Note: the PDK is modified. The flow below ran on ASAP7 with modified .lib files, in which the cells' delays, pin capacitances and power were randomly rescaled. The results are therefore not those of the original ASAP7. The other PDK files (.lef, .gds, wire RC) are unchanged.

### config.mk
export PLATFORM = asap7
export DESIGN_NAME = alu_muldiv_flat
export DESIGN_NICKNAME = d
export VERILOG_FILES = /design/src/rtl/alu_muldiv_pkg.sv /design/src/rtl/alu_muldiv_if.sv /design/src/rtl/alu_muldiv_step.sv /design/src/rtl/alu_muldiv.sv /design/src/flat_wrapper.sv
export SDC_FILE = /design/constraint.sdc
export NUM_CORES = 1
export LEC_CHECK = 0
export BUFFER_PORTS_ARGS = -buffer_cell BUFx2_ASAP7_75t_R
export CORE_MARGIN = 0.5
export CORE_UTILIZATION = 50
export CORNER = TC
export DETAILED_ROUTE_END_ITERATION = 10
export PLACE_DENSITY = 0.66
export RECOVER_POWER = 50
export SYNTH_ARGS = -nofsm -noshare
export SYNTH_HDL_FRONTEND = slang
export SYNTH_SLANG_ARGS = --single-unit
export TC_NLDM_LIB_FILES = /design/modified/asap7sc7p5t_AO_RVT_TT_nldm_211120.lib /design/modified/asap7sc7p5t_INVBUF_RVT_TT_nldm_220122.lib /design/modified/asap7sc7p5t_OA_RVT_TT_nldm_211120.lib /design/modified/asap7sc7p5t_SIMPLE_RVT_TT_nldm_211120.lib /design/modified/asap7sc7p5t_SEQ_RVT_TT_nldm_220123.lib
### constraint.sdc
# times in ps, capacitances in fF
create_clock -name clock -period 1065 [get_ports clock]
set_input_delay 53.25 -clock clock [delete_from_list [all_inputs] [get_ports clock]]
set_output_delay 53.25 -clock clock [all_outputs]
set_load 1 [all_outputs]
### src/rtl/alu_muldiv_pkg.sv
// alu_muldiv_pkg: shared Alu_Func encoding, mul/div FSM states and op classifiers.
// Madd/Maddu/Msub/Msubu codes exist only under ALU_MULDIV_MADD_EN.
package alu_muldiv_pkg;

    typedef enum logic [3:0] {
        ALU_ADD   = 4'd0,
        ALU_SUB   = 4'd1,
        ALU_AND   = 4'd2,
        ALU_OR    = 4'd3,
        ALU_MULT  = 4'd4,
        ALU_MULTU = 4'd5,
        ALU_DIV   = 4'd6,
        ALU_DIVU  = 4'd7,
        ALU_MFHI  = 4'd8,
        ALU_MFLO  = 4'd9,
        ALU_MTHI  = 4'd10,
        ALU_MTLO  = 4'd11
`ifdef ALU_MULDIV_MADD_EN
        ,
        ALU_MADD  = 4'd12,
        ALU_MADDU = 4'd13,
        ALU_MSUB  = 4'd14,
        ALU_MSUBU = 4'd15
`endif
    } Alu_Func_T;

    typedef enum logic [1:0] {S_IDLE, S_RUN, S_FIX} md_state_t;

    typedef enum logic {MODE_MUL, MODE_DIV} md_mode_t;

    function automatic logic is_md_start(Alu_Func_T f);
`ifdef ALU_MULDIV_MADD_EN
        return f inside {ALU_MULT, ALU_MULTU, ALU_DIV, ALU_DIVU,
                         ALU_MADD, ALU_MADDU, ALU_MSUB, ALU_MSUBU};
`else
        return f inside {ALU_MULT, ALU_MULTU, ALU_DIV, ALU_DIVU};
`endif
    endfunction

    function automatic logic is_signed_op(Alu_Func_T f);
`ifdef ALU_MULDIV_MADD_EN
        return f inside {ALU_MULT, ALU_DIV, ALU_MADD, ALU_MSUB};
`else
        return f inside {ALU_MULT, ALU_DIV};
`endif
    endfunction

    function automatic logic is_hilo(Alu_Func_T f);
        return is_md_start(f) | (f inside {ALU_MFHI, ALU_MFLO, ALU_MTHI, ALU_MTLO});
    endfunction

endpackage

### src/rtl/alu_muldiv_if.sv
// alu_muldiv_if: issue/read bus between the execute stage (master) and the mul/div unit (slave).
interface alu_muldiv_if import alu_muldiv_pkg::*; #(
    parameter int DATA_W = 32
);
    logic              issue;
    Alu_Func_T         func;
    logic [DATA_W-1:0] data1;
    logic [DATA_W-1:0] data2;
    logic [DATA_W-1:0] result;
    logic              zero;
    logic              busy;
    logic              stall;
    logic              done;

    modport master (output issue, func, data1, data2, input result, zero, busy, stall, done);
    modport slave  (input issue, func, data1, data2, output result, zero, busy, stall, done);
endinterface

### src/rtl/alu_muldiv_step.sv
// alu_muldiv_step: one iteration of shift-add multiply or restoring divide on {hi,lo} accumulator.
module alu_muldiv_step import alu_muldiv_pkg::*; #(
    parameter int DATA_W = 32
) (
    input  logic [2*DATA_W-1:0] acc_i,
    input  logic [DATA_W-1:0]   opnd_i,
    input  md_mode_t            mode_i,
    output logic [2*DATA_W-1:0] acc_o
);
    logic [DATA_W:0]   sum;
    logic [DATA_W+1:0] diff;
    logic [DATA_W-1:0] rem;

    // diff top bit is the borrow: set when the shifted remainder is below the divisor
    always_comb begin
        sum   = {1'b0, acc_i[2*DATA_W-1:DATA_W]} + (acc_i[0] ? {1'b0, opnd_i} : '0);
        diff  = {1'b0, acc_i[2*DATA_W-1:DATA_W-1]} - {2'b0, opnd_i};
        rem   = diff[DATA_W+1] ? acc_i[2*DATA_W-2:DATA_W-1] : diff[DATA_W-1:0];
        acc_o = (mode_i == MODE_DIV) ? {rem, acc_i[DATA_W-2:0], ~diff[DATA_W+1]}
                                     : {sum, acc_i[DATA_W-1:1]};
    end
endmodule

### src/rtl/alu_muldiv.sv
// alu_muldiv: iterative signed/unsigned mul/div with HI/LO pair, move ops and pipeline stall.
// Optional Madd/Maddu/Msub/Msubu accumulate ops enabled by ALU_MULDIV_MADD_EN.
module alu_muldiv import alu_muldiv_pkg::*; #(
    parameter int DATA_W = 32,
    parameter int CNT_W  = $clog2(DATA_W + 1)
) (
    input logic         clock,
    input logic         reset_n,
    alu_muldiv_if.slave mdu
);
    localparam int W2 = 2 * DATA_W;

    md_state_t         state_q;
    md_mode_t          mode_q;
    logic [CNT_W-1:0]  cnt_q;
    logic [DATA_W-1:0] hi_q, lo_q, opnd_q;
    logic [W2-1:0]     acc_q, acc_d, prod_fix, fix_val;
    logic              neg_q, rneg_q, done_q;
    logic              busy, s1, s2;
    logic [DATA_W-1:0] a_abs, b_abs, quo, rem;
`ifdef ALU_MULDIV_MADD_EN
    logic              madd_q, msub_q;
    logic [W2-1:0]     base;
`endif

    assign busy  = state_q != S_IDLE;
    assign s1    = is_signed_op(mdu.func) & mdu.data1[DATA_W-1];
    assign s2    = is_signed_op(mdu.func) & mdu.data2[DATA_W-1];
    assign a_abs = s1 ? -mdu.data1 : mdu.data1;
    assign b_abs = s2 ? -mdu.data2 : mdu.data2;

    alu_muldiv_step #(.DATA_W(DATA_W)) u_step (
        .acc_i  (acc_q),
        .opnd_i (opnd_q),
        .mode_i (mode_q),
        .acc_o  (acc_d)
    );

    // neg_q is cleared for a zero divisor so the all-ones quotient survives unsigned
    assign quo      = neg_q ? -acc_q[DATA_W-1:0] : acc_q[DATA_W-1:0];
    assign rem      = rneg_q ? -acc_q[W2-1:DATA_W] : acc_q[W2-1:DATA_W];
    assign prod_fix = neg_q ? -acc_q : acc_q;
`ifdef ALU_MULDIV_MADD_EN
    assign base    = (mode_q == MODE_DIV) ? {rem, quo} : prod_fix;
    assign fix_val = madd_q ? {hi_q, lo_q} + base : msub_q ? {hi_q, lo_q} - base : base;
`else
    assign fix_val = (mode_q == MODE_DIV) ? {rem, quo} : prod_fix;
`endif

    always_ff @(posedge clock or negedge reset_n) begin
        if (!reset_n) begin
            state_q <= S_IDLE;
            mode_q  <= MODE_MUL;
            cnt_q   <= '0;
            hi_q    <= '0;
            lo_q    <= '0;
            opnd_q  <= '0;
            acc_q   <= '0;
            neg_q   <= 1'b0;
            rneg_q  <= 1'b0;
            done_q  <= 1'b0;
`ifdef ALU_MULDIV_MADD_EN
            madd_q  <= 1'b0;
            msub_q  <= 1'b0;
`endif
        end else begin
            done_q <= 1'b0;
            case (state_q)
                S_IDLE: if (mdu.issue) begin
                    if (is_md_start(mdu.func)) begin
                        state_q <= S_RUN;
                        cnt_q   <= CNT_W'(DATA_W);
                        acc_q   <= {{DATA_W{1'b0}}, a_abs};
                        opnd_q  <= b_abs;
                        mode_q  <= (mdu.func inside {ALU_DIV, ALU_DIVU}) ? MODE_DIV : MODE_MUL;
                        neg_q   <= (s1 ^ s2) & (|mdu.data2);
                        rneg_q  <= s1;
`ifdef ALU_MULDIV_MADD_EN
                        madd_q  <= mdu.func inside {ALU_MADD, ALU_MADDU};
                        msub_q  <= mdu.func inside {ALU_MSUB, ALU_MSUBU};
`endif
                    end
                    if (mdu.func == ALU_MTHI) hi_q <= mdu.data1;
                    if (mdu.func == ALU_MTLO) lo_q <= mdu.data1;
                end
                S_RUN: begin
                    acc_q <= acc_d;
                    cnt_q <= cnt_q - 1'b1;
                    if (cnt_q == CNT_W'(1)) state_q <= S_FIX;
                end
                S_FIX: begin
                    {hi_q, lo_q} <= fix_val;
                    done_q       <= 1'b1;
                    state_q      <= S_IDLE;
                end
                default: state_q <= S_IDLE;
            endcase
        end
    end

    assign mdu.busy   = busy;
    assign mdu.done   = done_q;
    assign mdu.stall  = mdu.issue & busy & is_hilo(mdu.func);
    assign mdu.result = (mdu.issue & ~busy) ? ((mdu.func == ALU_MFHI) ? hi_q :
                                               (mdu.func == ALU_MFLO) ? lo_q : '0) : '0;
    assign mdu.zero   = mdu.result == '0;
endmodule

### src/flat_wrapper.sv
// flat-port wrapper written by rule: the top's interface ports become plain ports
module alu_muldiv_flat import alu_muldiv_pkg::*;
#(
    parameter int DATA_W = 32,
    parameter int CNT_W  = $clog2(DATA_W + 1)
)
  (clock, reset_n, mdu_issue, mdu_func, mdu_data1, mdu_data2, mdu_result, mdu_zero, mdu_busy, mdu_stall, mdu_done);
  alu_muldiv_if #(.DATA_W(DATA_W)) mdu_i ();
  input logic clock;
  input logic reset_n;
  input wire logic [$bits(mdu_i.issue)-1:0] mdu_issue;
  input wire logic [$bits(mdu_i.func)-1:0] mdu_func;
  input wire logic [$bits(mdu_i.data1)-1:0] mdu_data1;
  input wire logic [$bits(mdu_i.data2)-1:0] mdu_data2;
  output wire logic [$bits(mdu_i.result)-1:0] mdu_result;
  output wire logic [$bits(mdu_i.zero)-1:0] mdu_zero;
  output wire logic [$bits(mdu_i.busy)-1:0] mdu_busy;
  output wire logic [$bits(mdu_i.stall)-1:0] mdu_stall;
  output wire logic [$bits(mdu_i.done)-1:0] mdu_done;
  assign mdu_i.issue = mdu_issue;
  assign mdu_i.func = mdu_func;
  assign mdu_i.data1 = mdu_data1;
  assign mdu_i.data2 = mdu_data2;
  assign mdu_result = mdu_i.result;
  assign mdu_zero = mdu_i.zero;
  assign mdu_busy = mdu_i.busy;
  assign mdu_stall = mdu_i.stall;
  assign mdu_done = mdu_i.done;
  alu_muldiv #(.DATA_W(DATA_W), .CNT_W(CNT_W)) u_core (.clock(clock), .reset_n(reset_n), .mdu(mdu_i));
endmodule
### asap7_excerpts/config.mk
# Some lines of asap7/config.mk
# The design's config.mk overrides what is set with ?=.
export DONT_USE_CELLS          = *x1p*_ASAP7* *xp*_ASAP7*
export DONT_USE_CELLS          += SDF* ICG*
export PLACE_DENSITY ?= 0.60
export MIN_ROUTING_LAYER       ?= M2
export MIN_CLK_ROUTING_LAYER   ?= M4
export MAX_ROUTING_LAYER       ?= M7
### asap7_excerpts/tech.lef
# Some lines of asap7/lef/asap7_tech_1x_201209.lef
LAYER M2
  TYPE ROUTING ;
  DIRECTION HORIZONTAL ;
  WIDTH 0.018 ;
  PITCH 0.045 0.036 ;
END M2
LAYER M3
  TYPE ROUTING ;
  DIRECTION VERTICAL ;
  PITCH 0.036 ;
  WIDTH 0.018 ;
END M3
LAYER M4
  TYPE ROUTING ;
  DIRECTION HORIZONTAL ;
  PITCH 0.048 ;
  WIDTH 0.024 ;
END M4
LAYER M5
  TYPE ROUTING ;
  DIRECTION VERTICAL ;
  PITCH 0.048 ;
  WIDTH 0.024 ;
END M5
LAYER M6
  TYPE ROUTING ;
  DIRECTION HORIZONTAL ;
  PITCH 0.064 ;
  WIDTH 0.032 ;
END M6
LAYER M7
  TYPE ROUTING ;
  DIRECTION VERTICAL ;
  PITCH 0.064 ;
  WIDTH 0.032 ;
  TYPE ROUTING ;
  DIRECTION VERTICAL ;
END M7
# Some lines of asap7/lef/asap7sc7p5t_28_R_1x_220121a.lef
SITE asap7sc7p5t
  CLASS CORE ;
  SIZE 0.054 BY 0.270 ;
END asap7sc7p5t
### asap7_excerpts/setRC.tcl
# Some lines of asap7/setRC.tcl
# Resistance in kohm and capacitance in fF, per um of wire. Final timing uses extracted values instead.
set_layer_rc -layer M2 -resistance 4.62311E-02 -capacitance 1.84542E-01
set_layer_rc -layer M3 -resistance 3.63251E-02 -capacitance 1.53955E-01
set_layer_rc -layer M4 -resistance 2.03083E-02 -capacitance 1.89434E-01
set_layer_rc -layer M5 -resistance 1.93005E-02 -capacitance 1.71593E-01
set_layer_rc -layer M6 -resistance 1.18619E-02 -capacitance 1.76146E-01
set_layer_rc -layer M7 -resistance 1.25311E-02 -capacitance 1.47030E-01
set_wire_rc -signal -resistance 3.23151E-02 -capacitance 1.73323E-01
set_wire_rc -clock -resistance 5.13971E-02 -capacitance 1.44549E-01
### asap7_excerpts/modified/cells.lib
/* Modified .lib (not the original ASAP7 values) */
/* An excerpt, not the whole library; the values are the modified ones that the flow read. It holds,
   for a selection of cell families, the type with the most instances after synthesis (run 1). It
   also covers part of the worst setup path after synthesis (run 1). Delay tables are given for some
   arcs of that path, cut to the rows and columns near its slews and loads. Where several tables fit
   an arc's edges, the slowest sets its delay; tables that set no delay on this path are left out.
   Further tables are examples, with their first few index points only. Units and nominal
   conditions, the same in each file, are given once. Everything else is left out. */
/* /design/modified/asap7sc7p5t_AO_RVT_TT_nldm_211120.lib (modified) */
library (asap7sc7p5t_AO_RVT_TT_nldm_211120) {
  delay_model : table_lookup;
  capacitive_load_unit (1,ff);
  leakage_power_unit : "1pW";
  time_unit : "1ps";
  voltage_unit : "1V";
  nom_voltage : 0.7;
  lu_table_template (delay_template_7x7_x1) {
    variable_1 : input_net_transition;
    variable_2 : total_output_net_capacitance;
  }
  power_lut_template (power_template_7x7_x1) {
    variable_1 : input_transition_time;
    variable_2 : total_output_net_capacitance;
  }
  cell (AO21x1_ASAP7_75t_R) {
    area : 0.08748;
    leakage_power () {
      value : 76.4398;
    }
    pin (Y) {
      direction : output;
      function : "(A1 * A2) + (B)";
      max_capacitance : 46.08;
      internal_power () {
        related_pin : "B";
        when : "(!A1 * !A2)";
        rise_power (power_template_7x7_x1) {
          index_1 ("5, 10, 20");
          index_2 ("0.72, 1.44");
          values ( \
            "0.0869219, 0.0904084", \
            "0.0833443, 0.0866338", \
            "0.079839, 0.0826113" \
          );
        }
      }
    }
    pin (A1) {
      direction : input;
      capacitance : 0.522663;
    }
    pin (A2) {
      direction : input;
      capacitance : 0.535819;
    }
    pin (B) {
      direction : input;
      capacitance : 0.536493;
    }
  }
  cell (AO32x1_ASAP7_75t_R) {
    area : 0.11664;
    pin (Y) {
      direction : output;
      function : "(A1 * A2 * A3) + (B1 * B2)";
      max_capacitance : 46.08;
      timing () {
        related_pin : "B2";
        timing_sense : positive_unate;
        timing_type : combinational;
        when : "(A1 * A2 * !A3 * B1)";
        cell_fall (delay_template_7x7_x1) {
          index_1 ("5, 10");
          index_2 ("0.72, 1.44");
          values ( \
            "40.3844, 45.2805", \
            "42.463, 47.3131" \
          );
        }
      }
    }
    pin (A1) {
      direction : input;
      capacitance : 0.472255;
    }
    pin (A2) {
      direction : input;
      capacitance : 0.39186;
    }
    pin (A3) {
      direction : input;
      capacitance : 0.437407;
    }
    pin (B1) {
      direction : input;
      capacitance : 0.416468;
    }
    pin (B2) {
      direction : input;
      capacitance : 0.377065;
    }
  }
}
/* /design/modified/asap7sc7p5t_INVBUF_RVT_TT_nldm_220122.lib (modified) */
library (asap7sc7p5t_INVBUF_RVT_TT_nldm_211120) {
  lu_table_template (delay_template_7x7_x1) {
    variable_1 : input_net_transition;
    variable_2 : total_output_net_capacitance;
  }
  cell (BUFx2_ASAP7_75t_R) {
    area : 0.0729;
    leakage_power () {
      value : 62.756;
    }
    pin (Y) {
      direction : output;
      function : "A";
      max_capacitance : 92.16;
      timing () {
        related_pin : "A";
        timing_sense : positive_unate;
        timing_type : combinational;
        cell_rise (delay_template_7x7_x1) {
          index_1 ("5, 10, 20, 40, 80");
          index_2 ("1.44, 2.88, 5.76, 11.52");
          values ( \
            "16.2821, 19.47, 25.2144, 36.212", \
            "17.9913, 21.1121, 26.9619, 37.894", \
            "21.0973, 24.2392, 29.9583, 40.8879", \
            "26.2476, 29.488, 35.2668, 46.2431", \
            "33.2267, 36.5636, 42.3843, 53.4195" \
          );
        }
      }
    }
    pin (A) {
      direction : input;
      capacitance : 0.486194;
    }
  }
  cell (INVx1_ASAP7_75t_R) {
    area : 0.04374;
    leakage_power () {
      value : 23.533;
    }
    pin (Y) {
      direction : output;
      function : "!A";
      max_capacitance : 46.08;
      timing () {
        related_pin : "A";
        timing_sense : negative_unate;
        timing_type : combinational;
        cell_rise (delay_template_7x7_x1) {
          index_1 ("5, 10");
          index_2 ("0.72, 1.44, 2.88");
          values ( \
            "6.90715, 9.84125, 15.5755", \
            "8.69936, 11.6159, 17.3129" \
          );
        }
      }
    }
    pin (A) {
      direction : input;
      capacitance : 0.619928;
    }
  }
}
/* /design/modified/asap7sc7p5t_OA_RVT_TT_nldm_211120.lib (modified) */
library (asap7sc7p5t_OA_RVT_TT_nldm_211120) {
  lu_table_template (delay_template_7x7_x1) {
    variable_1 : input_net_transition;
    variable_2 : total_output_net_capacitance;
  }
  cell (OA21x2_ASAP7_75t_R) {
    area : 0.10206;
    leakage_power () {
      value : 99.5803;
    }
    pin (Y) {
      direction : output;
      function : "(A1 * B) + (A2 * B)";
      max_capacitance : 92.16;
      timing () {
        related_pin : "A2";
        timing_sense : positive_unate;
        timing_type : combinational;
        cell_fall (delay_template_7x7_x1) {
          index_1 ("20, 40");
          index_2 ("1.44, 2.88");
          values ( \
            "26.5676, 29.823", \
            "32.2251, 35.4993" \
          );
        }
      }
    }
    pin (A1) {
      direction : input;
      capacitance : 0.482575;
    }
    pin (A2) {
      direction : input;
      capacitance : 0.508855;
    }
    pin (B) {
      direction : input;
      capacitance : 0.498209;
    }
  }
}
/* /design/modified/asap7sc7p5t_SIMPLE_RVT_TT_nldm_211120.lib (modified) */
library (asap7sc7p5t_SIMPLE_RVT_TT_nldm_211120) {
  lu_table_template (delay_template_7x7_x1) {
    variable_1 : input_net_transition;
    variable_2 : total_output_net_capacitance;
  }
  power_lut_template (power_template_7x7_x1) {
    variable_1 : input_transition_time;
    variable_2 : total_output_net_capacitance;
  }
  cell (AND2x2_ASAP7_75t_R) {
    area : 0.08748;
    leakage_power () {
      value : 77.8887;
    }
    pin (Y) {
      direction : output;
      function : "(A * B)";
      max_capacitance : 92.16;
      timing () {
        related_pin : "A";
        timing_sense : positive_unate;
        timing_type : combinational;
        cell_rise (delay_template_7x7_x1) {
          index_1 ("5, 10, 20");
          index_2 ("1.44, 2.88");
          values ( \
            "25.5081, 30.2117", \
            "27.0981, 31.7876", \
            "30.1285, 34.81" \
          );
        }
      }
    }
    pin (A) {
      direction : input;
      capacitance : 0.488159;
    }
    pin (B) {
      direction : input;
      capacitance : 0.531585;
    }
  }
  cell (FAx1_ASAP7_75t_R) {
    area : 0.20412;
    pin (CON) {
      direction : output;
      function : "(!A * !B) + (!A * !CI) + (!B * !CI)";
      max_capacitance : 46.08;
      timing () {
        related_pin : "CI";
        timing_sense : negative_unate;
        timing_type : combinational;
        when : "(A * !B)";
        cell_fall (delay_template_7x7_x1) {
          index_1 ("10, 20");
          index_2 ("0.72, 1.44, 2.88");
          values ( \
            "12.7826, 16.2549, 23.0559", \
            "15.2971, 18.7913, 25.669" \
          );
        }
      }
    }
    pin (SN) {
      direction : output;
      function : "(A * B * !CI) + (A * !B * CI) + (!A * B * CI) + (!A * !B * !CI)";
      max_capacitance : 46.08;
    }
    pin (A) {
      direction : input;
      capacitance : 1.77215;
    }
    pin (B) {
      direction : input;
      capacitance : 1.93681;
    }
    pin (CI) {
      direction : input;
      capacitance : 1.44963;
    }
  }
  cell (MAJx2_ASAP7_75t_R) {
    area : 0.13122;
    leakage_power () {
      value : 74.7236;
    }
    pin (Y) {
      direction : output;
      function : "(A * B) + (A * C) + (B * C)";
      max_capacitance : 92.16;
    }
    pin (A) {
      direction : input;
      capacitance : 0.579689;
    }
    pin (B) {
      direction : input;
      capacitance : 1.09388;
    }
    pin (C) {
      direction : input;
      capacitance : 0.93024;
    }
  }
  cell (NAND2x1_ASAP7_75t_R) {
    area : 0.08748;
    leakage_power () {
      value : 34.6695;
    }
    pin (Y) {
      direction : output;
      function : "(!A) + (!B)";
      max_capacitance : 46.08;
      timing () {
        related_pin : "A";
        timing_sense : negative_unate;
        timing_type : combinational;
        cell_rise (delay_template_7x7_x1) {
          index_1 ("5, 10");
          index_2 ("0.72, 1.44");
          values ( \
            "11.4148, 14.6754", \
            "13.3018, 16.6694" \
          );
        }
      }
    }
    pin (A) {
      direction : input;
      capacitance : 0.81195;
    }
    pin (B) {
      direction : input;
      capacitance : 0.812071;
    }
  }
  cell (NOR2x1_ASAP7_75t_R) {
    area : 0.08748;
    leakage_power () {
      value : 31.1839;
    }
    pin (Y) {
      direction : output;
      function : "(!A * !B)";
      max_capacitance : 46.08;
      timing () {
        related_pin : "A";
        timing_sense : negative_unate;
        timing_type : combinational;
        cell_rise (delay_template_7x7_x1) {
          index_1 ("5, 10, 20");
          index_2 ("0.72, 1.44");
          values ( \
            "13.9592, 18.179", \
            "16.2207, 20.4739", \
            "19.8113, 24.544" \
          );
        }
      }
    }
    pin (A) {
      direction : input;
      capacitance : 0.700952;
    }
    pin (B) {
      direction : input;
      capacitance : 0.712026;
    }
  }
  cell (OR2x2_ASAP7_75t_R) {
    area : 0.08748;
    leakage_power () {
      value : 99.1228;
    }
    pin (Y) {
      direction : output;
      function : "(A) + (B)";
      max_capacitance : 92.16;
    }
    pin (A) {
      direction : input;
      capacitance : 0.390172;
    }
    pin (B) {
      direction : input;
      capacitance : 0.400988;
    }
  }
  cell (OR3x1_ASAP7_75t_R) {
    area : 0.08748;
    pin (Y) {
      direction : output;
      function : "(A) + (B) + (C)";
      max_capacitance : 46.08;
      timing () {
        related_pin : "C";
        timing_sense : positive_unate;
        timing_type : combinational;
        cell_fall (delay_template_7x7_x1) {
          index_1 ("20, 40, 80");
          index_2 ("0.72, 1.44, 2.88, 5.76");
          values ( \
            "36.1485, 40.315, 47.1887, 59.132", \
            "40.4265, 44.634, 51.5553, 63.465", \
            "46.552, 50.9383, 58.0999, 70.2165" \
          );
        }
      }
    }
    pin (A) {
      direction : input;
      capacitance : 0.455462;
    }
    pin (B) {
      direction : input;
      capacitance : 0.425858;
    }
    pin (C) {
      direction : input;
      capacitance : 0.426078;
    }
  }
  cell (TIEHIx1_ASAP7_75t_R) {
    area : 0.04374;
    leakage_power () {
      value : 0.31566;
    }
    pin (H) {
      direction : output;
      function : "1";
    }
  }
  cell (XNOR2x2_ASAP7_75t_R) {
    area : 0.16038;
    leakage_power () {
      value : 120.634;
    }
    pin (Y) {
      direction : output;
      function : "(A * B) + (!A * !B)";
      max_capacitance : 92.16;
      internal_power () {
        related_pin : "B";
        when : "!A";
        rise_power (power_template_7x7_x1) {
          index_1 ("5, 10");
          index_2 ("1.44, 2.88");
          values ( \
            "0.328093, 0.333344", \
            "0.32544, 0.330474" \
          );
        }
      }
    }
    pin (A) {
      direction : input;
      capacitance : 0.748944;
    }
    pin (B) {
      direction : input;
      capacitance : 0.724068;
    }
  }
  cell (XOR2x2_ASAP7_75t_R) {
    area : 0.16038;
    pin (Y) {
      direction : output;
      function : "(A * !B) + (!A * B)";
      max_capacitance : 92.16;
      timing () {
        related_pin : "B";
        timing_sense : negative_unate;
        timing_type : combinational;
        when : "A";
        cell_rise (delay_template_7x7_x1) {
          index_1 ("10, 20");
          index_2 ("1.44, 2.88, 5.76");
          values ( \
            "36.6741, 40.7301, 47.6743", \
            "40.3812, 44.4366, 51.4014" \
          );
        }
      }
    }
    pin (A) {
      direction : input;
      capacitance : 0.709044;
    }
    pin (B) {
      direction : input;
      capacitance : 0.748464;
    }
  }
}
/* /design/modified/asap7sc7p5t_SEQ_RVT_TT_nldm_220123.lib (modified) */
library (asap7sc7p5t_SEQ_RVT_TT_nldm_220123) {
  lu_table_template (delay_template_7x7) {
    variable_1 : input_net_transition;
    variable_2 : total_output_net_capacitance;
  }
  power_lut_template (passive_power_template_7x1) {
    variable_1 : input_transition_time;
  }
  cell (DFFASRHQNx1_ASAP7_75t_R) {
    area : 0.37908;
    leakage_power () {
      value : 210.645;
    }
    pin (QN) {
      direction : output;
      function : "IQN";
      max_capacitance : 46.08;
      timing () {
        related_pin : "CLK";
        timing_sense : non_unate;
        timing_type : rising_edge;
        cell_rise (delay_template_7x7) {
          index_1 ("5, 10, 20");
          index_2 ("2.88, 5.76");
          values ( \
            "76.0519, 92.5572", \
            "78.0746, 94.5809", \
            "82.0099, 98.5105" \
          );
        }
      }
    }
    pin (CLK) {
      direction : input;
      capacitance : 0.337916;
      internal_power () {
        when : "(!D * !RESETN * !SETN * !QN)";
        rise_power (passive_power_template_7x1) {
          index_1 ("5, 10");
          values ( \
            "0.205601, 0.203363" \
          );
        }
      }
    }
    pin (D) {
      direction : input;
      capacitance : 0.410026;
    }
    pin (RESETN) {
      direction : input;
      capacitance : 0.540047;
    }
    pin (SETN) {
      direction : input;
      capacitance : 0.787999;
    }
    ff (IQN,IQNN) {
      clear : "!SETN";
      clocked_on : "CLK";
      next_state : "!D";
      preset : "!RESETN";
    }
  }
}
# results with the modified .lib
* Word-level counts from Yosys, hierarchy flattened
Cells that the tools add are included.
Cells by class: multiplexer cells 30, $mul 0, $lt $le $gt $ge 0, reductions and logical operators 15, divide/modulo/power cells 0, add/sub/neg operators 8, bitwise operators 10, eq/ne operators 16, shift-type cells 0
Operator list (number):
- $mux 32 | 13
- $mux 64 | 5
- $neg 32->32 | 4
- $pmux 32 s2 | 2
- $pmux 64 s2 | 1
- $neg 64->64 | 1
- $sub 33x32->34 | 1
- $add 32x33->33 | 1
- $logic_not 32->1 | 1
- $reduce_or 32->1 | 1
- $eq 4x3->1 const B | 4
- $eq 4x4->1 const B | 4
- $reduce_and 3->1 | 5
- $mux 6 | 2
- $pmux 6 s2 | 1
- $reduce_bool 2->1 | 5
- $ne 2x1->1 const B | 4
- $reduce_bool 4->1 | 2
- $and 1x1->1 | 6
- $eq 6x1->1 const B | 1
- $mux 2 | 3
- $sub 6x1->6 const B | 1
- $pmux 2 s2 | 1
- $eq 2x1->1 const B | 1
- 7 further kinds | 9
Storage, ports and cells: bits in latches 0, RAM bits 0, ROM bits 0, bits of input ports 71, memories kept 0, register bits after elaboration 172, logic and storage cells 89

* Logic depth before layout (Yosys ltp)
Gate-level depths: netlist (run 1).
word-level depth 7, gate-level depth with buffers 19

* Cells and area by module
Synthesis (run 1) repeated with hierarchy kept, for this count alone.
Unflattened totals: cell total of the unflattened synthesis 2254, area total of the unflattened synthesis 279.965 sq um
Modules (own cells, without submodules):
- alu_muldiv | area each 180.209 sq um, cells each 1317, seq. area each 65.202 sq um, times used 1
- alu_muldiv_step | area each 99.756 sq um, cells each 937, seq. area each 0.000 sq um, times used 1

* Worst setup path after synthesis (run 1)
OpenSTA, ideal clock, no wires.
path kind reg-to-reg, start register u_core.acc_q[0], end register u_core.acc_q[57], setup slack 352.6 ps, arrival 685.3 ps, period minus slack after synthesis 712.4 ps, cell stages (with the launch flop) 19, path through DFFASRHQNx1 BUFx2 BUFx2 BUFx2 BUFx2 BUFx2 BUFx2 OR2x2 BUFx2 FAx1 OA21x2 AO32x1 OR3x1 AO21x1 AO32x1 AO31x2 AO21x1 XOR2x2 AO222x2
Between the ends: word-level cells in the longest chain between the ends 4
RTL lines:
- start: declaration | RTL line alu_muldiv.sv:17 | logic [W2-1:0] acc_q, acc_d, prod_fix, fix_val;
- start signal: assignment | RTL line alu_muldiv.sv:73 | acc_q <= {{DATA_W{1'b0}}, a_abs};
- $mux 32 | RTL line alu_muldiv_step.sv:16 | sum = {1'b0, acc_i[2*DATA_W-1:DATA_W]} + (acc_i[0] ? {1'b0, opnd_i} : '0);
- $add 32x33->33 | RTL line alu_muldiv_step.sv:16
- $mux 64 | RTL line alu_muldiv_step.sv:19 | acc_o = (mode_i == MODE_DIV) ? {rem, acc_i[DATA_W-2:0], ~diff[DATA_W+1]}
- $pmux 64 s2 | RTL line alu_muldiv.sv:68 | case (state_q)
No other way between the ends. A chain may end at the register's enable or synchronous reset.

* Worst setup path after layout (run 1)
start register u_core.acc_q[0], end register u_core.acc_q[59]
Same word-level chain as after synthesis.

* Cells and area after synthesis (run 1), for the excerpt's cell types
Cells by type:
- XNOR2x2 | number 207, area 33.199 sq um
- AO21x1 | number 197, area 17.234 sq um
- BUFx2 | number 176, area 12.830 sq um
- DFFASRHQNx1 | number 172, area 65.202 sq um
- NAND2x1 | number 172, area 15.047 sq um
- AND2x2 | number 150, area 13.122 sq um
- OA21x2 | number 135, area 13.778 sq um
- INVx1 | number 126, area 5.511 sq um
- NOR2x1 | number 122, area 10.673 sq um
- OR2x2 | number 60, area 5.249 sq um
- XOR2x2 | number 50, area 8.019 sq um
- OR3x1 | number 45, area 3.937 sq um
- MAJx2 | number 32, area 4.199 sq um
- AO32x1 | number 28, area 3.266 sq um
- FAx1 | number 2, area 0.408 sq um
- TIEHIx1 | number 1, area 0.044 sq um
- types not in the excerpt (23) | number 529, area 63.394 sq um
- total | number 2204, area 275.110 sq um

* Slew, load and delay along the worst setup path after synthesis (run 1)
OpenSTA, ideal clock, no wires.
Launch: path kind reg-to-reg, clock arrival at the launching flip-flop 0.0 ps
Arc by arc:
- DFFASRHQNx1 | timing arc CLK to QN, edge in and out rise to rise, slew at the input 0.0 ps, load capacitance 3.45 fF, arc delay 77.3 ps, output arrival 77.3 ps
- BUFx2 | timing arc A to Y, edge in and out rise to rise, slew at the input 51.5 ps, load capacitance 6.80 fF, arc delay 39.3 ps, output arrival 116.6 ps
- BUFx2 | timing arc A to Y, edge in and out rise to rise, slew at the input 32.4 ps, load capacitance 5.25 fF, arc delay 32.2 ps, output arrival 148.8 ps
- BUFx2 | timing arc A to Y, edge in and out rise to rise, slew at the input 25.8 ps, load capacitance 6.61 fF, arc delay 33.1 ps, output arrival 181.9 ps
- BUFx2 | timing arc A to Y, edge in and out rise to rise, slew at the input 31.1 ps, load capacitance 5.30 fF, arc delay 32.0 ps, output arrival 213.9 ps
- BUFx2 | timing arc A to Y, edge in and out rise to rise, slew at the input 25.9 ps, load capacitance 7.01 fF, arc delay 33.9 ps, output arrival 247.8 ps
- BUFx2 | timing arc A to Y, edge in and out rise to rise, slew at the input 32.7 ps, load capacitance 6.61 fF, arc delay 35.0 ps, output arrival 282.8 ps
- OR2x2 | timing arc B to Y, edge in and out rise to rise, slew at the input 31.2 ps, load capacitance 0.49 fF, arc delay 27.6 ps, output arrival 310.4 ps
- BUFx2 | timing arc A to Y, edge in and out rise to rise, slew at the input 10.1 ps, load capacitance 1.45 fF, arc delay 18.0 ps, output arrival 328.4 ps
- FAx1 | timing arc CI to CON, edge in and out rise to fall, slew at the input 10.2 ps, load capacitance 2.12 fF, arc delay 19.5 ps, output arrival 347.9 ps
- OA21x2 | timing arc A2 to Y, edge in and out fall to fall, slew at the input 35.0 ps, load capacitance 0.37 fF, arc delay 28.4 ps, output arrival 376.3 ps
- AO32x1 | timing arc B2 to Y, edge in and out fall to fall, slew at the input 7.9 ps, load capacitance 1.33 fF, arc delay 45.7 ps, output arrival 422.0 ps
- OR3x1 | timing arc C to Y, edge in and out fall to fall, slew at the input 22.6 ps, load capacitance 1.56 fF, arc delay 41.5 ps, output arrival 463.5 ps
- AO21x1 | timing arc A1 to Y, edge in and out fall to fall, slew at the input 20.8 ps, load capacitance 0.39 fF, arc delay 32.8 ps, output arrival 496.3 ps
- AO32x1 | timing arc A2 to Y, edge in and out fall to fall, slew at the input 11.1 ps, load capacitance 2.74 fF, arc delay 53.7 ps, output arrival 550.0 ps
- AO31x2 | timing arc A2 to Y, edge in and out fall to fall, slew at the input 35.1 ps, load capacitance 1.16 fF, arc delay 36.2 ps, output arrival 586.2 ps
- AO21x1 | timing arc A1 to Y, edge in and out fall to fall, slew at the input 12.2 ps, load capacitance 0.74 fF, arc delay 31.0 ps, output arrival 617.2 ps
- XOR2x2 | timing arc B to Y, edge in and out fall to rise, slew at the input 14.2 ps, load capacitance 0.55 fF, arc delay 35.7 ps, output arrival 652.9 ps
- AO222x2 | timing arc C1 to Y, edge in and out rise to rise, slew at the input 9.6 ps, load capacitance 0.41 fF, arc delay 32.3 ps, output arrival 685.3 ps
At the end point: arrival 685.3 ps, required time 1037.8 ps, setup slack 352.6 ps

# results with the modified .lib
==> results of run 1 <==
==> final timing paths <==
| kind | to | start | depth (start not counted) |
|---|---|---|---|
| max | u_core.acc_q[59]$_DFFE_PN0P_ | u_core.acc_q[0]$_DFFE_PN0P_ | 11 |
| min | u_core.opnd_q[11]$_DFFE_PN0P_ | mdu_data2[11] | 4 |
| max reg2reg | u_core.acc_q[59]$_DFFE_PN0P_ | u_core.acc_q[0]$_DFFE_PN0P_ | 11 |
| min reg2reg | u_core.lo_q[27]$_DFFE_PN0P_ | u_core.lo_q[27]$_DFFE_PN0P_ | 1 |
| max in group asynchronous | u_core.opnd_q[8]$_DFFE_PN0P_ | reset_n | 3 |
| min in group asynchronous | u_core.acc_q[22]$_DFFE_PN0P_ | reset_n | 2 |
==> stage by stage <==
step	area, um^2	utilization	hold slack [ps]
floorplan	282.6	-	28.49
detailed placement	284.1	0.5233	70.36
global route	291.3	0.5364	8.817
CTS	291.4	0.5367	9.038
finish	291.3	0.5364	12.56
global placement	284.1	0.5233	69.59
==> cell usage in the layout (no fill, tap or decap), types with 5 or more instances in the layout <==
cell type,n
BUFx2,114
AOI211x1,10
BUFx3,12
XNOR2x2,207
OA21x2,135
NOR2x1,122
OAI21x1,35
OR4x1,26
AND5x1,11
AND2x2,150
AOI21x1,67
OR3x1,45
AND4x1,41
MAJx2,32
INVx5,6
AO221x1,37
AND3x1,104
AO222x2,15
XOR2x2,50
OA31x2,5
OA211x2,97
AO21x1,197
DFFASRHQNx1,172
BUFx16f,17
INVx1,124
OR5x1,9
TIEHIx1,172
AO22x1,13
NAND2x1,172
AO32x1,28
OR2x2,60
OA22x2,38
==> critical path, stage by stage (launching register included) <==
cell	delay, ps
DFFASRHQNx1	140
BUFx3	75
NOR2x1	54
AND2x2	44
AO32x1	58
AO21x1	48
AO21x1	34
AO21x1	35
OR4x1	46
NAND2x1	17
XNOR2x2	38
AO222x2	54
==> routing by layer <==
metal  vias up  share of wire  GRT usage
M3        1455           0.52     0.3154
M1        7855              -          -
M2       12270           0.36     0.3457
M6           0              0          0
M5           0          0.018    0.02594
M7           -              0          0
M4         116           0.11    0.03123
==> layout make-up <==
type	instances	area, um^2
Fill cell	2857	251.7
Multi-Input combinational cell	1729	191.5
Sequential cell	172	65.20
Timing Repair Buffer	125	9.287
Tie cell	172	7.523
Clock buffer	20	5.847
Inverter	126	5.540
Tap cell	172	5.016
Clock inverter	12	1.312
==> where the power goes <==
part           internal [mW]  switching (mW)  leakage, nW
clock                 0.0884          0.0798         4.84
combinational          0.683           0.668         95.5
sequential             0.251           0.178         22.8
==> kinds of logic (layout without fill, tap and decap cells) <==
| family | Yosys count | count (layout) |
|---|---|---|
| AO/OA/AOI/OAI | 693 | 693 |
| XOR/XNOR | 257 | 257 |
| adder cells (fa/ha/maj) | 34 | 34 |
| buffers and inverters | 302 | 283 |
| flip-flops | 172 | 172 |
| other | 1 | 172 |
| AND/OR/NAND/NOR | 745 | 745 |
==> timing repair <==
item / CTS / global route
endpoints found under the setup margin: 0 / 0
endpoints found under the hold margin: 5 / 0
setup buffers: 0 / 0
hold buffers: 1 / 0
==> registers in the layout, summed over array words and instances, names as in the netlist, 2 cells and up <==
| register | count |
|---|---|
| u_core.acc_q | 64 |
| u_core.hi_q | 32 |
| u_core.lo_q | 32 |
| u_core.opnd_q | 32 |
| u_core.cnt_q | 6 |
| u_core.state_q | 2 |
==> flow_metrics.tcl, run 1 <==
set metrics [dict create \
    violations "max-slew violations" \
    syn_area_per_cell_um2 0.1248 \
    clockBufferDepth 2 \
    synth_comb_area_leader "compound AO/OA/AOI/OAI gates" \
    worst_pin_slew_ps 369.5 \
    numPlacedInstances 2495 \
    synthSimpleGateAreaFrac 0.2439 \
    path_clk_slew_ps 13 \
    coreArea_um2 542.9 \
    power_leakage_nw 123.1 \
    cts_made_buffers 17 \
    yosys_warnings 1 \
    setup.worst_path.end_class "flop" \
    routed_wirelength_um 7345 \
    async_reset_ff_frac 1.000 \
    clock-sinks 172 \
    wl_m3_um 3794 \
    yosysTopAreaCellShare 0.2370 \
    fin_crit_sh 0.6509 \
    place_ws_ps 390.9 \
    ir_drop_uv 1753 \
    grt_pass1_vias 19000 \
    grt_start_max_net_pins 90 \
    fin_tns_setup_ps 0 \
    synthFlopType "DFFASRHQNx1" \
    drt-initial-drc-count 591 \
    ant_nets 0 \
    rsz0062_at_grt "no" \
    gr-total-overflow 0 \
    synth_adder_area_share 0.01675 \
    via_count 21700 \
    m2Wirelength_um 2643 \
    synth_common_cells "XNOR2x2, AO21x1, BUFx2" \
    maxSlewViolCount 131 \
    yosysUniqueCellTypes 39 \
    die_x_um 24.46 \
    hold_path.class "input port to flop" \
    fin_skew_ps 6.361 \
    gp_congestion 0.5848 \
    dieArea_um2 598.1 \
    hold_viol_final 0 \
    outcome "finished with violations" \
    ys_top_cells_by_area "DFFASRHQNx1, XNOR2x2, AO21x1, NAND2x1, OA21x2" \
    synth-compound-area-share 0.2857 \
    grt_pass1_wl_um 10860 \
    synth-seq-cells 172 \
    route.m4.wl_um 778 \
    syn_inst 2204 \
    setup_slack_ps 371.8 \
    min_period_ps 693.2 \
    drive_gt1_frac 0.4058 \
    p_per_area_mw_per_mm2 6689 \
    yosysSeqAreaShare 0.2370 \
    drc 0 \
    finalPower_mw 1.948 \
    yosysMostFrequentCell "XNOR2x2" \
    drtPass1Iterations 5 \
    cts.repair.resized 0 \
    grt_usage 0.1482 \
    setup_viol 0 \
    insertion_delay_ps 77 \
    critPathRequiredTime_ps 1131 \
    fmax_mhz 1443 \
    crit_arrival_ps 759 \
    synth_area_um2 275.1 \
    cp-start-kind "flop" \
    fin_cells 2528 \
    dp_hpwl_um 5417 \
    fp-row-count 86 \
    fin_nets 2416 \
    netlist.top_cell.by_area "DFFASRHQNx1" \
    cts_max_level 4 \
    synth_xor_area_frac 0.1498 \
    antennaDiodeCount 0 \
    crit_type "flop to flop" \
    cts-root-buf "BUFx8" \
    reg2reg_slack_ps 372 \
    portBuffers 106 \
    drt-vias-per-instance 8.583 \
    syn_to_final_growth_pct 5.867 \
    start_util 0.5067 \
    critPathMaxFanout 59 \
    cap_violations 0 \
    die_height_um 24.46 \
    io_pins 107 \
    cts_tree "done" \
    wire_per_inst_um 2.905 \
    maxSlewHeadroom -0.1547 \
]
No activity file was read; power rests on OpenSTA's default activity.
==> run 2, diff against run 1 <==
Clock period 1065 ps to 698 ps, I/O delays scaled along.
# results with the modified .lib
==> flow_metrics.tcl, run 2 (synthesis gave the netlist of run 1 again) <==
set metrics [dict create \
    min_period_ps 626.3 \
    start_util 0.5067 \
    clock-sinks 172 \
    drt-vias-per-instance 8.569 \
    cts_tree "done" \
    drt-initial-drc-count 612 \
    antennaDiodeCount 0 \
    io_pins 107 \
    coreArea_um2 542.9 \
    drtPass1Iterations 6 \
    fin_tns_setup_ps 0 \
    dp_hpwl_um 5581 \
    mostFrequentLayoutCells "XNOR2x2, AO21x1, NAND2x1, DFFASRHQNx1, TIEHIx1" \
    ir_drop_uv 3030 \
    postCtsSetupBuffers 0 \
    p_per_area_mw_per_mm2 10180 \
    clockBufferDepth 2 \
    portBuffers 106 \
    die_height_um 24.46 \
    grt_start_max_net_pins 115 \
    reg2reg_slack_ps 72 \
    maxSlewViolCount 115 \
    hold_viol_final 0 \
    multi_input_area_um2 191.5 \
    wl_m3_um 3810 \
    fin_crit_sh 0.8973 \
    fin_skew_ps 7.448 \
    insertion_delay_ps 78 \
    highest_layer "M6" \
    finish.instance_area_um2 298.2 \
    grt_pass1_wl_um 10990 \
    grt_usage 0.1494 \
    critPathMaxFanout 28 \
    power_leakage_nw 127.3 \
    place_ws_ps 82.22 \
    seqCellArea_um2 65.20 \
    dieArea_um2 598.1 \
    die_x_um 24.46 \
    routed_wirelength_um 7405 \
    drc 0 \
    maxSlewHeadroom -0.3698 \
    rsz0062_at_grt "no" \
    syn_to_final_growth_pct 8.400 \
    route.m4.wl_um 761 \
    worst_pin_slew_ps 438.3 \
    path_clk_slew_ps 12 \
    ant_nets 0 \
    gp_congestion 0.5971 \
    filler_cell_count 2920 \
    setup_viol 0 \
    cts-root-buf "BUFx8" \
    m2Wirelength_um 2703 \
    setup.worst_path.end_class "flop" \
    outcome "finished with violations" \
    fp-row-count 86 \
    mostFrequentLayoutCell "XNOR2x2" \
    placed_area_um2 288.7 \
    wire_per_inst_um 2.857 \
    via_count 22210 \
    gr-total-overflow 0 \
    crit_type "flop to flop" \
    cp-start-kind "flop" \
    largest_reg_flops 64 \
    grt_pass1_vias 19280 \
    crit_arrival_ps 693 \
    violations "max-slew violations" \
    fmax_mhz 1597 \
    cts_made_buffers 17 \
    setup_slack_ps 71.69 \
    cap_violations 0 \
    drive_gt1_frac 0.4211 \
    regMostFlops "u_core.acc_q" \
    critPathRequiredTime_ps 764 \
    hold_path.class "input port to flop" \
    fin_nets 2480 \
    cts_max_level 4 \
]
==> run 2: cell count changes in the layout (fill, tap and decap cells not counted), moves of 2 or more <==
cell | before | now
INVx5 | 6 | 1
BUFx6f | 1 | 4
BUFx3 | 12 | 56
INVx6 | 0 | 2
BUFx16f | 17 | 21
BUFx2 | 114 | 128
CKINVDCx5p33 | 1 | 3
==> run 2: cell type report <==
type | count | share of cell area
Tap cell | 172 | 0.01682
Clock inverter | 10 | 0.005378
Timing Repair Buffer | 189 | 0.05001
Inverter | 126 | 0.01853
Tie cell | 172 | 0.02523
Sequential cell | 172 | 0.2186
Clock buffer | 22 | 0.02317
Multi-Input combinational cell | 1729 | 0.6422
==> run 2: final timing paths <==
path / startpoint / cells past startpoint / to
hold reg to reg: u_core.lo_q[20]$_DFFE_PN0P_ / 1 / u_core.lo_q[20]$_DFFE_PN0P_
max in group asynchronous: reset_n / 4 / u_core.opnd_q[1]$_DFFE_PN0P_
setup / recovery: u_core.acc_q[36]$_DFFE_PN0P_ / 10 / u_core.acc_q[38]$_DFFE_PN0P_
min in group asynchronous: reset_n / 4 / u_core.mdu.done$_DFF_PN0_
setup reg to reg: u_core.acc_q[36]$_DFFE_PN0P_ / 10 / u_core.acc_q[38]$_DFFE_PN0P_
hold / removal: mdu_data2[10] / 3 / u_core.opnd_q[10]$_DFFE_PN0P_
==> run 2: metal layers <==
layer  vias up  track usage
M4         122      0.03117
M6           0            0
M1        7983            -
M2       12610       0.3497
M7           -            0
M5           9      0.02404
M3        1485       0.3187
==> run 2: worst max-delay path: stages, from the launching register on <==
cell and delay, ps:
DFFASRHQNx1 99, INVx1 45, AO22x1 49, AO32x1 46, NOR2x1 35, OAI21x1 36, AO221x1 56, OR2x2 79
AND3x1 59, XNOR2x2 39, AO222x2 57
==> run 2: report_power, final <==
group | switching (mW) | internal, mW
Combinational | 1.11 | 1.07
Clock | 0.125 | 0.159
Sequential | 0.189 | 0.383
==> run 2: timing repair <==
action,in CTS,in global routing
hold buffers,16,1
hold endpoints to repair,72,5
gates resized for setup,0,0
==> run 2: through the flow <==
step	instances	util	total power [mW]	hold WS (ps)
final	2592	0.5493	3.034	4.653
after global routing	2592	0.5493	3.151	0.1426
after CTS	2591	0.5495	3.013	0.03671
after detailed placement	2543	0.5317	2.724	53.01
after global placement	2543	0.5317	2.706	53.01
after floorplan	2375	-	2.418	10.14
==> run 3, diff against run 2 <==
Settings changed: CORE_ASPECT_RATIO set to 1.25.
# results with the modified .lib
==> flow_metrics.tcl, run 3 (synthesis gave the netlist of run 1 again) <==
set metrics [dict create \
    worst_pin_slew_ps 344.3 \
    hold_viol_final 0 \
    numPlacedInstances 2572 \
    portBuffers 106 \
    drtPass1Iterations 4 \
    crit_chain "INVx1, AO22x1, AO32x1, NOR2x1, OAI21x1, AO221x1, OR2x2, AND3x1, XNOR2x2, AO222x2" \
    drt-vias-per-instance 8.515 \
    gp_congestion 0.6174 \
    path_clk_slew_ps 13 \
    dieArea_um2 598.4 \
    routed_wirelength_um 7514 \
    maxSlewViolCount 96 \
    grt_pass1_wl_um 11090 \
    maxSlewHeadroom -0.07601 \
    crit_type "flop to flop" \
    cts_made_buffers 17 \
    drive_gt1_frac 0.4225 \
    fin_cells 2618 \
    seqCellArea_um2 65.20 \
    mostFrequentLayoutCell "XNOR2x2" \
    dp_hpwl_um 5702 \
    wire_per_inst_um 2.870 \
    finish.instance_area_um2 297.6 \
    internal_power_mw 1.588 \
    clockBufferDepth 2 \
    fin_nets 2486 \
    cpPeakStageDelay_ps 100 \
    placed_area_um2 290.0 \
    outcome "finished with violations" \
    p_sw_frac 0.4734 \
    p_switching_mw 1.428 \
    hold_path.class "input port to flop" \
    postCtsSetupBuffers 0 \
    sequentialPowerShare 0.185 \
    use_m3 0.3393 \
    grt_start_max_net_pins 96 \
    p_per_area_mw_per_mm2 10140 \
    fp-row-count 96 \
    power_leakage_nw 126.7 \
    regMostFlops "u_core.acc_q" \
    setup.worst_path.end_class "flop" \
    fin_tns_setup_ps 0 \
    grt_use_m4 0.02487 \
    critPathMaxFanout 31 \
    crit_arrival_ps 688 \
    cts-root-buf "BUFx8" \
    drt-initial-drc-count 529 \
    drc 0 \
    ant_nets 0 \
    cts_max_level 4 \
    cap_violations 0 \
    violations "max-slew violations" \
    io_pins 107 \
    multi_input_area_um2 191.5 \
    gr-total-overflow 0 \
    filler_cell_count 3001 \
    cp-start-kind "flop" \
    setup_viol 0 \
    coreArea_um2 541.7 \
    antennaDiodeCount 0 \
    via_count 22290 \
    largest_reg_flops 64 \
    syn_to_final_growth_pct 8.177 \
    cts_tree "done" \
    grt_util_m2 0.3252 \
    fmax_mhz 1605 \
    die_x_um 21.98 \
    slowest_stage "DFFASRHQNx1" \
    gr-max-usage-layer "M3" \
    critPathRequiredTime_ps 763 \
    start_util 0.5079 \
    power.share.clock 0.083 \
    die_height_um 27.23 \
    mostFrequentLayoutCells "XNOR2x2, AO21x1, NAND2x1, DFFASRHQNx1, TIEHIx1" \
    fin_skew_ps 7.669 \
    rsz0062_at_grt "no" \
    clock-sinks 172 \
    fin_crit_sh 0.8929 \
    pwr-share-comb 0.733 \
    insertion_delay_ps 76 \
    grt_usage 0.1495 \
    grt_pass1_vias 19500 \
    min_period_ps 623.2 \
    ir_drop_uv 3093 \
]
[run 3: cell types whose count changed in the layout (fill, tap and decap cells not counted), sizes merged]
cell     change
CKINVDC      -3
BUF          +4
INV          +5
[run 3: path summary, 6_finish.rpt]
kind                       cells after the start                            to  slack (ps)                         start
hold / removal                                 4  u_core.opnd_q[1]$_DFFE_PN0P_           5                  mdu_data2[1]
hold reg to reg                                1    u_core.lo_q[8]$_DFFE_PN0P_          70    u_core.lo_q[8]$_DFFE_PN0P_
min in group asynchronous                      4   u_core.cnt_q[4]$_DFFE_PN0P_          30                       reset_n
max in group asynchronous                      5  u_core.acc_q[36]$_DFFE_PN0P_         443                       reset_n
setup reg to reg                              10  u_core.acc_q[38]$_DFFE_PN0P_          75  u_core.acc_q[36]$_DFFE_PN0P_
setup / recovery                              10  u_core.acc_q[38]$_DFFE_PN0P_          75  u_core.acc_q[36]$_DFFE_PN0P_
[run 3: worst max-delay path: cells and delay by family, from the launching register on]
family	cells	cell delay, ps
XOR/XNOR	1	39
AO/OA/AOI/OAI	5	241
flip-flops	1	100
buffers and inverters	1	41
AND/OR/NAND/NOR	3	184
[run 3: routing by layer]
metal	wire length, um	up-vias	share of wire
M4	734	154	0.098
M1	-	7995	-
M7	0	-	0
M5	197	0	0.026
M2	2497	12640	0.33
M6	0	0	0
M3	4085	1505	0.54
[run 3: timing repair]
action / 4_1_cts / 5_1_grt
hold buffers: 14 / 0
setup endpoints to repair: 0 / 0
resized for setup: 0 / 0
endpoints found under the hold margin: 87 / 0
[run 3: metrics by stage]
stage               power [mW]  hold slack [ps]  setup slack, ps  utilization
finish                   3.017            4.850            74.77       0.5494
global route             3.124            1.149            61.66       0.5494
CTS                      2.995           0.1381            82.79       0.5497
detailed placement       2.742            64.82            87.15       0.5354
global placement         2.721            60.25            97.43       0.5354
floorplan                2.418            10.14            6.799            -
[run 3: final cells by class]
cell class                      instances  area share
Multi-Input combinational cell       1729      0.6435
Tie cell                              172     0.02528
Clock buffer                           20     0.01906
Clock inverter                         12    0.003478
Inverter                              126     0.01857
Timing Repair Buffer                  195     0.05218
Tap cell                              192     0.01881
Sequential cell                       172      0.2191
[run 3: power by group through the flow]
stage	clock [mW]	combinational, mW	sequential (mW)
floorplan	0	1.95	0.472
global placement	0	2.17	0.554
detailed placement	0	2.19	0.557
CTS	0.250	2.19	0.553
global route	0.260	2.30	0.567
finish	0.249	2.21	0.557
